File: src/rtl/clean_cycle_executor.sv
// Hood self-clean sequencer: arming warning, timed motor run, done hold.
// Reports normal completion or cancellation to the mode controller with one-cycle pulses.
module clean_cycle_executor #(
   parameter int CLEAN_DURATION_S = 180,
   parameter int ARM_S            = 2,
   parameter int DONE_HOLD_S      = 3,
   parameter int TIME_W           = 9
) (
   input  logic              clk,
   input  logic              rst,
   input  logic              clean_mode_toggle,
   input  logic              tick_1s,
   input  logic              abort,
   output logic              clean_active,
   output logic              motor_en,
   output logic              buzzer,
   output logic [TIME_W-1:0] remaining_s,
   output logic [1:0]        clean_state,
   output logic              clean_done,
   output logic              clean_aborted
);

   typedef enum logic [1:0] {
      ST_IDLE = 2'd0,
      ST_ARM  = 2'd1,
      ST_RUN  = 2'd2,
      ST_DONE = 2'd3
   } state_t;

   localparam logic [TIME_W-1:0] ARM_L  = TIME_W'(ARM_S);
   localparam logic [TIME_W-1:0] RUN_L  = TIME_W'(CLEAN_DURATION_S);
   localparam logic [TIME_W-1:0] HOLD_L = TIME_W'(DONE_HOLD_S);
   localparam logic [TIME_W-1:0] ONE    = TIME_W'(1);
   localparam logic [TIME_W-1:0] ZERO   = '0;

   state_t            state_q, state_d;
   logic [TIME_W-1:0] arm_cnt_q, arm_cnt_d;
   logic [TIME_W-1:0] rem_q, rem_d;
   logic [TIME_W-1:0] done_cnt_q, done_cnt_d;
   logic              done_pulse_q, done_pulse_d;
   logic              abort_pulse_q, abort_pulse_d;
   logic              cancel;

   assign cancel = abort | clean_mode_toggle;

   always_ff @(posedge clk or posedge rst) begin
      if (rst) begin
         state_q       <= ST_IDLE;
         arm_cnt_q     <= '0;
         rem_q         <= '0;
         done_cnt_q    <= '0;
         done_pulse_q  <= 1'b0;
         abort_pulse_q <= 1'b0;
      end else begin
         state_q       <= state_d;
         arm_cnt_q     <= arm_cnt_d;
         rem_q         <= rem_d;
         done_cnt_q    <= done_cnt_d;
         done_pulse_q  <= done_pulse_d;
         abort_pulse_q <= abort_pulse_d;
      end
   end

   always_comb begin
      state_d       = state_q;
      arm_cnt_d     = arm_cnt_q;
      rem_d         = rem_q;
      done_cnt_d    = done_cnt_q;
      done_pulse_d  = 1'b0;
      abort_pulse_d = 1'b0;
      unique case (state_q)
         ST_IDLE: begin
            if (clean_mode_toggle && !abort) begin
               arm_cnt_d = ARM_L;
               rem_d     = RUN_L;
               state_d   = (ARM_S == 0) ? ST_RUN : ST_ARM;
            end
         end
         ST_ARM: begin
            if (cancel) begin
               state_d       = ST_IDLE;
               rem_d         = ZERO;
               abort_pulse_d = 1'b1;
            end else if (tick_1s && arm_cnt_q != ZERO) begin
               arm_cnt_d = arm_cnt_q - ONE;
               if (arm_cnt_q == ONE) state_d = ST_RUN;
            end
         end
         ST_RUN: begin
            // Cancel wins even over the final tick, so the cycle reports abort rather than done.
            if (cancel) begin
               state_d       = ST_IDLE;
               rem_d         = ZERO;
               abort_pulse_d = 1'b1;
            end else if (tick_1s && rem_q != ZERO) begin
               rem_d = rem_q - ONE;
               if (rem_q == ONE) begin
                  state_d      = ST_DONE;
                  done_cnt_d   = HOLD_L;
                  done_pulse_d = 1'b1;
               end
            end
         end
         ST_DONE: begin
            rem_d = ZERO;
            if (done_cnt_q == ZERO) begin
               state_d = ST_IDLE;
            end else if (tick_1s) begin
               done_cnt_d = done_cnt_q - ONE;
               if (done_cnt_q == ONE) state_d = ST_IDLE;
            end
         end
         default: state_d = ST_IDLE;
      endcase
   end

   assign clean_state   = state_q;
   assign clean_active  = (state_q == ST_ARM) || (state_q == ST_RUN);
   assign motor_en      = (state_q == ST_RUN);
   assign buzzer        = (state_q == ST_ARM) || (state_q == ST_DONE);
   assign remaining_s   = rem_q;
   assign clean_done    = done_pulse_q;
   assign clean_aborted = abort_pulse_q;

endmodule

File: config.mk
export PLATFORM = ihp-sg13g2
export DESIGN_NAME = clean_cycle_executor
export DESIGN_NICKNAME = d
export VERILOG_FILES = /design/src/rtl/clean_cycle_executor.sv
export SDC_FILE = /design/constraint.sdc
export NUM_CORES = 1
export LEC_CHECK = 0
export BUFFER_PORTS_ARGS = -buffer_cell sg13g2_buf_2
export CORE_ASPECT_RATIO = 1.1
export CORE_MARGIN = 25
export CORE_UTILIZATION = 55
export DETAILED_ROUTE_END_ITERATION = 7
export PLACE_DENSITY = 0.79
export SLEW_MARGIN = 20
export SYNTH_ARGS = -nofsm -noshare
export SYNTH_HDL_FRONTEND = slang
export SYNTH_SLANG_ARGS = --single-unit
File: constraint.sdc
create_clock -name clk -period 1.3 [get_ports clk]
set_input_delay 0.26 -clock clk [delete_from_list [all_inputs] [get_ports clk]]
set_output_delay 0.26 -clock clk [all_outputs]
set_load 0.01 [all_outputs]
==> results.md, run 1 <==
- FMAX: between 800 and 900 MHz
- DR vias/cell: 6.09
- Pleak: about 130 nW
- Gr ovfl total: 0
- Largest net degree at the start of global routing: 9
- Worst-case vdd ir drop: between 5 and 6 mV
- Final hold violation count: 0
- Worst-path cell chain: buf_1, mux2_1, o21ai_1, a21o_2, buf_1, or4_2, nand3_1
- Post-DP HPWL: between 4000 and 5000 um
- Yosys warns: 1
- MaxCap Viol Count: 0
- Worst skew pair latency: approximately 0.22 ns
- Tcrit/Tclk final: between 90 and 100%
- Combinational family with the most area after synthesis: simple AND/OR/NAND/NOR gates
- Non-filler instance count after layout: 270
- Starting DRT DRC Count: 66
- Clock Path Buffers: 2
- Vias in the first global route: about 1600
- Worst Hold End: arm_cnt_q[8]
- Vias post-DR: between 1500 and 2000
- Final setup TNS: 0 ns
- Layout Skew: between 0.005 and 0.006 ns
- Number of cell rows: 20
- Post-layout min period: approximately 1.2 ns
- Cells after Synth: roughly 210
- Total CTS buffers: 9
- Worst reg2reg endpoint: remaining_s[3]
- Fin nets: roughly 280
- Most frequent cells in the layout: dfrbpq_1, buf_1, o21ai_1, buf_2, nor2_1
- Root Buffer: buf_4
- Ports: 21
- CP max-delay cell: dfrbpq_1
- Pwr Density: approximately 680 nW/um2
- Hold path depth: 1
- DP Worst Slack: around 0.035 ns
- Placeable Area: about 5500 um2
- Die ar.: around 16000 um2
- DRT Pass-1 Iters: 5
- Hold buffers post-CTS: 0
- Worst-path clk slew: 0.04 ns
- RSZ-0062 raised after global routing: no
- Routed wire length: between 5000 and 6000 um
- Yosys cell types: 28
- Crit path top cell by count: buf_1
- CP required: between 1 and 1.5 ns
- IO Port Bufs: 20
- Crit-path max FO: 6
- Placed Area: 3550 um2
- Final setup margin: roughly 0.063 ns
- Status: complete, no violations
- Area grow syn2layout: 14.7%
- WS Path Type: flop to flop
- ANT cells: 0
- R2r worst-path depth: 7
- Post-route ant nets: 0
- CTS tree: built
- Gp weighted congestion: 0.497
- Synthesized Nets: approximately 220
- Most common cell after layout, fill and taps aside: dfrbpq_1
- Hold_sp: arm_cnt_q[8]
- Footprint of the multi-input gates: roughly 1500 um2
- Mux cell area share after synthesis: roughly 1.7%
- Worst flop-to-flop path startpoint: clean_state[0]
- Post-synthesis sequential area ratio: 46.9%
- Power, Total: approximately 2.5 mW
- Max-slew violation count: 0
- Final setup vio count: 0
- FILL cells: about 290
- Post-Synthesis Cell Area: roughly 3200 um2
- Tapcells: 0
- Arrival time worst endpoint: approximately 1.3 ns
- DRC Markers: 0
- Die height: approximately 130 um
- Worst reg2reg setup slack: around 0.063 ns
- First-pass GRT wire length: 8920 um
- Number of max-fanout violations in the final report: 0
- Die W: around 120 um
- CTS H-Tree Depth: 3
- Syn_area_per_cell: between 15 and 20 um2
- Clock sinks: 31
- WL/cell: approximately 20 um
- Design Area, Final: ~3700 um2
- Global-route usage over all layers: under 10%
- Critical Path Sink Type: flop
- Setup crit start kind: flop
- Relative slew slack: 91.0%
- FF+latch count, synth: 31
- Worst min path class: flop to flop
- Critical Path Max Stage Delay: around 0.23 ns
- Xor/xnor cell area share of the yosys netlist: 0%
- Layout cell share with drive strength beyond 1: around 14%
- Post-synthesis compound-gate area fraction: roughly an eighth
- Hold_ws: 0.283 ns
- Number of antenna violations at the first check in global routing: 0
- Dpl cells: ~260
- Final core utilization: roughly 68%
- Initial Util: between 50% and 60%
- Simple-gate share of the synthesized area: between 30 and 40%
- Register area: 1520 um2
- Slew @ Worst Pin: about 0.22 ns
==> what timing repair did <==
| item | CTS | global route |
|---|---|---|
| setup endpoints to repair | 0 | 3 |
| setup buffers | 0 | 4 |
| resized for setup | 0 | 0 |
==> layer usage <==
layer	global-route usage, %	vias to the layer above	wire length (um)	part of all wire, %
Metal5	0	-	27	0.49
Metal2	12.1	736	2750	50
Metal1	-	867	-	-
Metal3	8.07	38	2510	46
Metal4	0	4	190	3.5
==> Yosys cell counts <==
cell,instances,area (um2)
buf_1,2,14.5
nand4_1,3,32.7
inv_1,12,65.3
nand3_1,10,90.7
and3_1,2,25.4
buf_8,1,23.6
a21o_1,3,38.1
a21oi_1,9,81.6
o21ai_1,28,254
nand2_1,21,152
nand3b_1,7,88.9
nand2b_1,11,99.8
nor4_2,2,43.5
or2_1,6,54.4
nor2_2,2,21.8
or4_2,1,16.3
nor2_1,22,160
and2_1,10,90.7
a21o_2,1,14.5
or3_1,2,25.4
nor2b_1,5,45.4
and4_1,1,14.5
nor3_1,10,90.7
buf_4,5,72.6
or4_1,2,29.0
a22oi_1,2,21.7
mux2_1,3,54.4
dfrbpq_1,31,1520
==> cell type report <==
cell class                 instances  share of cell area [%]
timing repair buffer              54                    12.1
inverter                          12                    1.76
clock inverter                     1                   0.146
clock buffer                       9                    3.52
multi-input combinational        163                    41.6
sequential                        31                    40.9
==> critical path, delay by kind of cell, from the launching register on <==
kind            cells  cell delay, ns
simple gates        2            0.28
mux                 1            0.12
buf+inv             2            0.24
flops               1            0.23
compound gates      2            0.26
==> cells by family after synthesis <==
logic type	after synthesis
AOI/OAI and AO/OA	43
and+or+nand+nor	117
buffers and inverters	20
muxes	3
DFF	31
==> state kept, by name, summed over array words and instances (netlist names) <==
signal         count
arm_cnt_q          9
clean_state        2
clean_done         1
clean_aborted      1
done_cnt_q         9
remaining_s        9
==> worst max path at each step <==
stage,slack [ns],end,cells after the start,startpoint
3_3_place_gp,0.07,remaining_s[1],7,abort
4_1_cts,0.07,remaining_s[1],6,remaining_s[2]
5_1_grt,0.001,remaining_s[1],6,remaining_s[3]
2_1_floorplan,0.17,done_cnt_q[1],6,remaining_s[3]
6_report,0.06,remaining_s[3],7,clean_state[0]
3_5_place_dp,0.04,remaining_s[1],7,abort
==> power breakdown <==
part	internal (mW)	total, mW	switching (mW)
Clock	0.255	0.476	0.221
Combinational	0.214	0.489	0.274
Sequential	1.48	1.56	0.0798
Note: power is estimated with default switching activity, not from simulation.
==> run 2: changes to the inputs <==
--- a/config.mk
+++ b/config.mk
@@ -6,7 +6,7 @@
 export NUM_CORES = 1
 export LEC_CHECK = 0
 export BUFFER_PORTS_ARGS = -buffer_cell sg13g2_buf_2
-export CORE_ASPECT_RATIO = 1.1
+export CORE_ASPECT_RATIO = 1.5
 export CORE_MARGIN = 25
 export CORE_UTILIZATION = 55
 export DETAILED_ROUTE_END_ITERATION = 7
==> results.md, run 2 (synthesis gave the netlist of run 1 again) <==
- Status: complete, no violations (unchanged)
- Family with the most delay on the worst path: simple AND/OR/NAND/NOR gates (unchanged)
- Most common cell after layout, fill and taps aside: dfrbpq_1 (unchanged)
- Gr ovfl total: 0 (unchanged)
- Worst skew pair latency: 0.22 ns (about the same)
- Final hold violation count: 0 (unchanged)
- DR vias/cell: 6.02 (was 6.09)
- Layout cell share with drive strength beyond 1: 14.4% (about the same)
- Vias in the first global route: 1563 (was 1614)
- Placeable Area: 5620 um2 (was 5480 um2)
- Setup crit start kind: flop (unchanged)
- Worst-path cell chain: nand2b_2, nor4_2, a21o_2, buf_1, o21ai_1, o21ai_1 (was buf_1, mux2_1, o21ai_1, a21o_2, buf_1, or4_2, nand3_1)
- Number of antenna violations at the first check in global routing: 0 (unchanged)
- Worst-path clk slew: 0.04 ns (about the same)
- Vias post-DR: 1583 (was 1645)
- Number of cell rows: 24 (was 20)
- Layout Skew: 0.00573 ns (was 0.00527 ns)
- Gp weighted congestion: 0.508 (was 0.497)
- Final setup vio count: 0 (unchanged)
- CTS tree: built (unchanged)
- Post-DP HPWL: 4430 um (was 4130 um)
- RSZ-0062 raised after global routing: no (unchanged)
- Critical Path Max Stage Delay: 0.25 ns (was 0.23 ns)
- Post-route ant nets: 0 (unchanged)
- Area grow syn2layout: 12.7% (was 14.7%)
- WS Path Type: flop to flop (unchanged)
- Initial Util: 57.7% (was 59.1%)
- FMAX: 815 MHz (was 809 MHz)
- Die ar.: 16200 um2 (was 16100 um2)
- DRT Pass-1 Iters: 4 (was 5)
- CTS H-Tree Depth: 3 (unchanged)
- CP max-delay cell: dfrbpq_1 (unchanged)
- Arrival time worst endpoint: 1.32 ns (was 1.34 ns)
- Total CTS buffers: 9 (unchanged)
- Hold_ws: 0.281 ns (was 0.283 ns)
- Relative slew slack: 89.7% (was 91.0%)
- Clock sinks: 31 (unchanged)
- Fin nets: 269 (was 276)
- Clock Path Buffers: 2 (unchanged)
- DRC Markers: 0 (unchanged)
- Crit path top cell by count: o21ai_1 (was buf_1)
- IO Port Bufs: 20 (unchanged)
- Starting DRT DRC Count: 102 (was 66)
- Die height: 144 um (was 131 um)
- ANT cells: 0 (unchanged)
- Ports: 21 (unchanged)
- CP required: 1.39 ns (was 1.40 ns)
- Pleak: 138 nW (was 126 nW)
- Buf/Inv on CP: 1 (was 2)
- Power, Total: 2.51 mW (was 2.53 mW)
- Hold buffers post-CTS: 0 (unchanged)
- Tapcells: 0 (unchanged)
- Global-route usage over all layers: 5.21% (was 4.92%)
- Non-filler instance count after layout: 263 (was 270)
- Worst-case vdd ir drop: 6.75 mV (was 5.26 mV)
- Root Buffer: buf_4 (unchanged)
- Max-slew violation count: 0 (unchanged)
- Post-layout min period: 1.23 ns (was 1.24 ns)
- Most frequent cells in the layout: dfrbpq_1, o21ai_1, buf_1, nor2_1, buf_2 (was dfrbpq_1, buf_1, o21ai_1, buf_2, nor2_1)
- Tcrit/Tclk final: 94.4% (was 95.1%)
- Largest net degree at the start of global routing: 9 (unchanged)
- Pwr Density: 686 nW/um2 (was 680 nW/um2)
- Die W: 113 um (was 123 um)
- Number of max-fanout violations in the final report: 0 (unchanged)
- MaxCap Viol Count: 0 (unchanged)
- Crit-path max FO: 8 (was 6)
- Dpl cells: 252 (was 256)
- Worst min path class: flop to flop (unchanged)
- First-pass GRT wire length: 9300 um (was 8920 um)
- Routed wire length: 5500 um (was 5470 um)
- WL/cell: 20.9 um (was 20.3 um)
- Slew @ Worst Pin: 0.259 ns (was 0.225 ns)
- Critical Path Sink Type: flop (unchanged)
## run 2: changes by cell type in the layout (fill, tap and decap cells not counted), sizes merged
cell  previous run  this run
buf             63        56
## run 2: final cells by class
class	count	area (um2)
multi-input cells	163	1550
fillers	302	1970
clock inverters	1	5.44
clock buffers	9	131
inverters	12	65.3
flip-flops and latches	31	1520
repair buffers	47	381
## run 2: worst reg2reg max path, delay by kind of cell (launching register included)
family                 cells  stage delay [ns]
AOI/OAI and AO/OA          3             0.31
buffers and inverters      1             0.14
DFF                        1             0.25
and+or+nand+nor            2             0.39
## run 2: final timing paths
| path | start | to | slack, ns | depth (start not counted) |
|---|---|---|---|---|
| worst max-delay path | clean_state[0] | remaining_s[5] | 0.07 | 6 |
| worst min register to register | arm_cnt_q[8] | arm_cnt_q[8] | 0.28 | 1 |
| max in group asynchronous | rst | remaining_s[1] | 0.61 | 3 |
| min in group asynchronous | rst | clean_state[1] | 0.39 | 2 |
| worst max register to register | clean_state[0] | remaining_s[5] | 0.07 | 6 |
| worst min-delay path | arm_cnt_q[8] | arm_cnt_q[8] | 0.28 | 1 |
## run 2: stage by stage
step	utilization, %	setup slack [ns]	instance area [um2]	setup TNS, ns
final	65.0	0.0731	3650	0
after global routing	65.0	0.00745	3650	0
after CTS	64.8	0.0492	3640	0
after detailed placement	62.4	-0.00977	3500	-0.0176
after global placement	62.4	0.0294	3500	0
after floorplan	-	0.173	3240	0
## run 2: power by group
part           switching (mW)  internal, mW  total [mW]
Combinational           0.267         0.206       0.473
Clock                   0.210         0.254       0.465
Sequential             0.0850          1.48        1.57
Total                   0.562          1.94        2.51
## run 2: routing by layer
| layer | global-route usage, % | part of all wire, % | wire length (um) | vias up |
|---|---|---|---|---|
| Metal3 | 7.35 | 40 | 2200 | 48 |
| Metal5 | 0 | 0 | 0 | - |
| Metal1 | - | - | - | 855 |
| Metal2 | 14.1 | 54 | 2990 | 680 |
| Metal4 | 0.0850 | 5.7 | 313 | 0 |
## run 2: repair_timing
action | 4_1_cts | 5_1_grt
setup endpoints to repair | 0 | 6
gates resized for setup | 0 | 1
setup buffers | 0 | 1
==> run 3: changes to the inputs <==
==> constraint.sdc (replaced) <==
create_clock -name clk -period 1.5 [get_ports clk]
set_input_delay 0.3 -clock clk [delete_from_list [all_inputs] [get_ports clk]]
set_output_delay 0.3 -clock clk [all_outputs]
set_load 0.01 [all_outputs]
==> results.md, run 3 (synthesis gave the netlist of run 1 again) <==
- Power, Total: 2.16 mW (was 2.51 mW)
- Flop pwr share: 62.8% (was 62.6%)
- Fin nets: 261 (was 269)
- Slew @ Worst Pin: 0.303 ns (was 0.259 ns)
- ANT cells: 0 (unchanged)
- Hold buffers post-CTS: 0 (unchanged)
- IO Port Bufs: 20 (unchanged)
- Critical Path Sink Type: flop (unchanged)
- Most frequent cells in the layout: dfrbpq_1, o21ai_1, nor2_1, nand2_1, buf_2 (was dfrbpq_1, o21ai_1, buf_1, nor2_1, buf_2)
- Worst-case vdd ir drop: 6.20 mV (was 6.75 mV)
- Gr ovfl total: 0 (unchanged)
- Gp weighted congestion: 0.507 (was 0.508)
- Family with the most delay on the worst path: compound AO/OA/AOI/OAI gates (was simple AND/OR/NAND/NOR gates)
- WS Path Type: flop to flop (unchanged)
- Design Area, Final: 3590 um2 (was 3650 um2)
- CTS tree: built (unchanged)
- Routed wire length: 5440 um (was 5500 um)
- Pwr Density: 602 nW/um2 (was 686 nW/um2)
- Register area: 1520 um2 (unchanged)
- Placeable Area: 5620 um2 (unchanged)
- Placed Area: 3460 um2 (was 3500 um2)
- Final setup TNS: 0 ns (unchanged)
- Number of antenna violations at the first check in global routing: 0 (unchanged)
- Buf/Inv on CP: 0 (was 1)
- Vias in the first global route: 1499 (was 1563)
- First-pass GRT wire length: 9040 um (was 9300 um)
- Number of max-fanout violations in the final report: 0 (unchanged)
- Post-route ant nets: 0 (unchanged)
- Die height: 144 um (unchanged)
- Non-filler instance count after layout: 255 (was 263)
- CTS H-Tree Depth: 3 (unchanged)
- MaxCap Viol Count: 0 (unchanged)
- Max-slew violation count: 0 (unchanged)
- Worst skew pair latency: 0.22 ns (about the same)
- Clk network pwr share: 18.9% (was 18.6%)
- Switching share of total power: 22.6% (was 22.4%)
- Vias post-DR: 1551 (was 1583)
- FMAX: 767 MHz (was 815 MHz)
- Post-layout min period: 1.30 ns (was 1.23 ns)
- Pleak: 143 nW (was 138 nW)
- Top routing layer used: Metal4 (unchanged)
- RSZ-0062 raised after global routing: no (unchanged)
- Initial Util: 57.7% (unchanged)
- Global-route usage over all layers: 5.14% (was 5.21%)
- Ports: 21 (unchanged)
- Total CTS buffers: 9 (unchanged)
- Post-DP HPWL: 4300 um (was 4430 um)
- CP required: 1.59 ns (was 1.39 ns)
- Psw: 0.489 mW (was 0.562 mW)
- Starting DRT DRC Count: 123 (was 102)
- Die ar.: 16200 um2 (unchanged)
- Metal4 WL: 175 um (was 313 um)
- Worst-path cell chain: or4_1, nor4_2, a22oi_1, a21o_1, a22oi_1 (was nand2b_2, nor4_2, a21o_2, buf_1, o21ai_1, o21ai_1)
- Postcts setup bufs: 0 (unchanged)
- Most common cell after layout, fill and taps aside: dfrbpq_1 (unchanged)
- Relative slew slack: 87.9% (was 89.7%)
- Tapcells: 0 (unchanged)
- Crit path top cell by count: a22oi_1 (was o21ai_1)
- Worst-path clk slew: 0.04 ns (about the same)
- DR vias/cell: 6.08 (was 6.02)
- FILL cells: 298 (was 302)
- CTS resizes: 0 (unchanged)
- Clock sinks: 31 (unchanged)
- Critical Path Max Stage Delay: 0.29 ns (was 0.25 ns)
- Clock Path Buffers: 2 (unchanged)
- Share of total power in combinational logic: 18.3% (was 18.9%)
- Largest net degree at the start of global routing: 9 (unchanged)
- Status: complete, no violations (unchanged)
- Metal3 wire len: 2260 um (was 2200 um)
- Arrival time worst endpoint: 1.39 ns (was 1.32 ns)
- Dpl cells: 245 (was 252)
- Final hold violation count: 0 (unchanged)
- Layout Skew: 0.00238 ns (was 0.00573 ns)
- DRT Pass-1 Iters: 4 (unchanged)
- Hold_ws: 0.281 ns (about the same)
- WL/cell: 21.3 um (was 20.9 um)
- Root Buffer: buf_4 (unchanged)
- Final setup vio count: 0 (unchanged)
- Area grow syn2layout: 10.9% (was 12.7%)
- Internal power: 1.67 mW (was 1.94 mW)
- CP max-delay cell: or4_1 (was dfrbpq_1)
- DRC Markers: 0 (unchanged)
- Footprint of the multi-input gates: 1550 um2 (about the same)
- Worst min path class: flop to flop (unchanged)
- Metal2 wire length: 3010 um (was 2990 um)
- Setup crit start kind: flop (unchanged)
- Layout cell share with drive strength beyond 1: 14.1% (was 14.4%)
- Crit-path max FO: 7 (was 8)
- Number of cell rows: 24 (unchanged)
- Tcrit/Tclk final: 86.9% (was 94.4%)
- Die W: 113 um (unchanged)
## run 3: layout make-up
class,instances,area share (%)
clock buffers,9,3.64
clock inverters,1,0.152
multi-input cells,163,43.0
repair buffers,39,9.09
inverters,12,1.82
flip-flops and latches,31,42.3
## run 3: stage by stage
stage / setup slack (ns) / util (%)
finish: 0.196 / 64.0
global route: 0.121 / 64.0
CTS: 0.210 / 64.0
detailed placement: 0.168 / 61.5
global placement: 0.200 / 61.5
floorplan: 0.354 / -
## run 3: worst paths after layout
| path | startpoint | endpoint | slack (ns) | cells after the start |
|---|---|---|---|---|
| worst min-delay path | arm_cnt_q[8] | arm_cnt_q[8] | 0.28 | 1 |
| min in group asynchronous | rst | arm_cnt_q[3] | 0.39 | 2 |
| max in group asynchronous | rst | done_cnt_q[2] | 0.75 | 4 |
| worst max-delay path | remaining_s[2] | done_cnt_q[1] | 0.20 | 5 |
| worst max register to register | remaining_s[2] | done_cnt_q[1] | 0.20 | 5 |
| worst min register to register | arm_cnt_q[8] | arm_cnt_q[8] | 0.28 | 1 |
## run 3: power groups by stage
stage | logic [mW] | registers [mW] | clock network [mW]
4_1_cts | 0.398 | 1.36 | 0.420
3_3_place_gp | 0.393 | 1.37 | 0
6_report | 0.395 | 1.36 | 0.409
3_5_place_dp | 0.391 | 1.38 | 0
5_1_grt | 0.449 | 1.38 | 0.461
2_1_floorplan | 0.270 | 1.37 | 0
## run 3: layer usage
layer / vias up / track usage (%)
Metal5: - / 0
Metal3: 25 / 7.60
Metal1: 841 / -
Metal4: 0 / 0
Metal2: 685 / 13.5
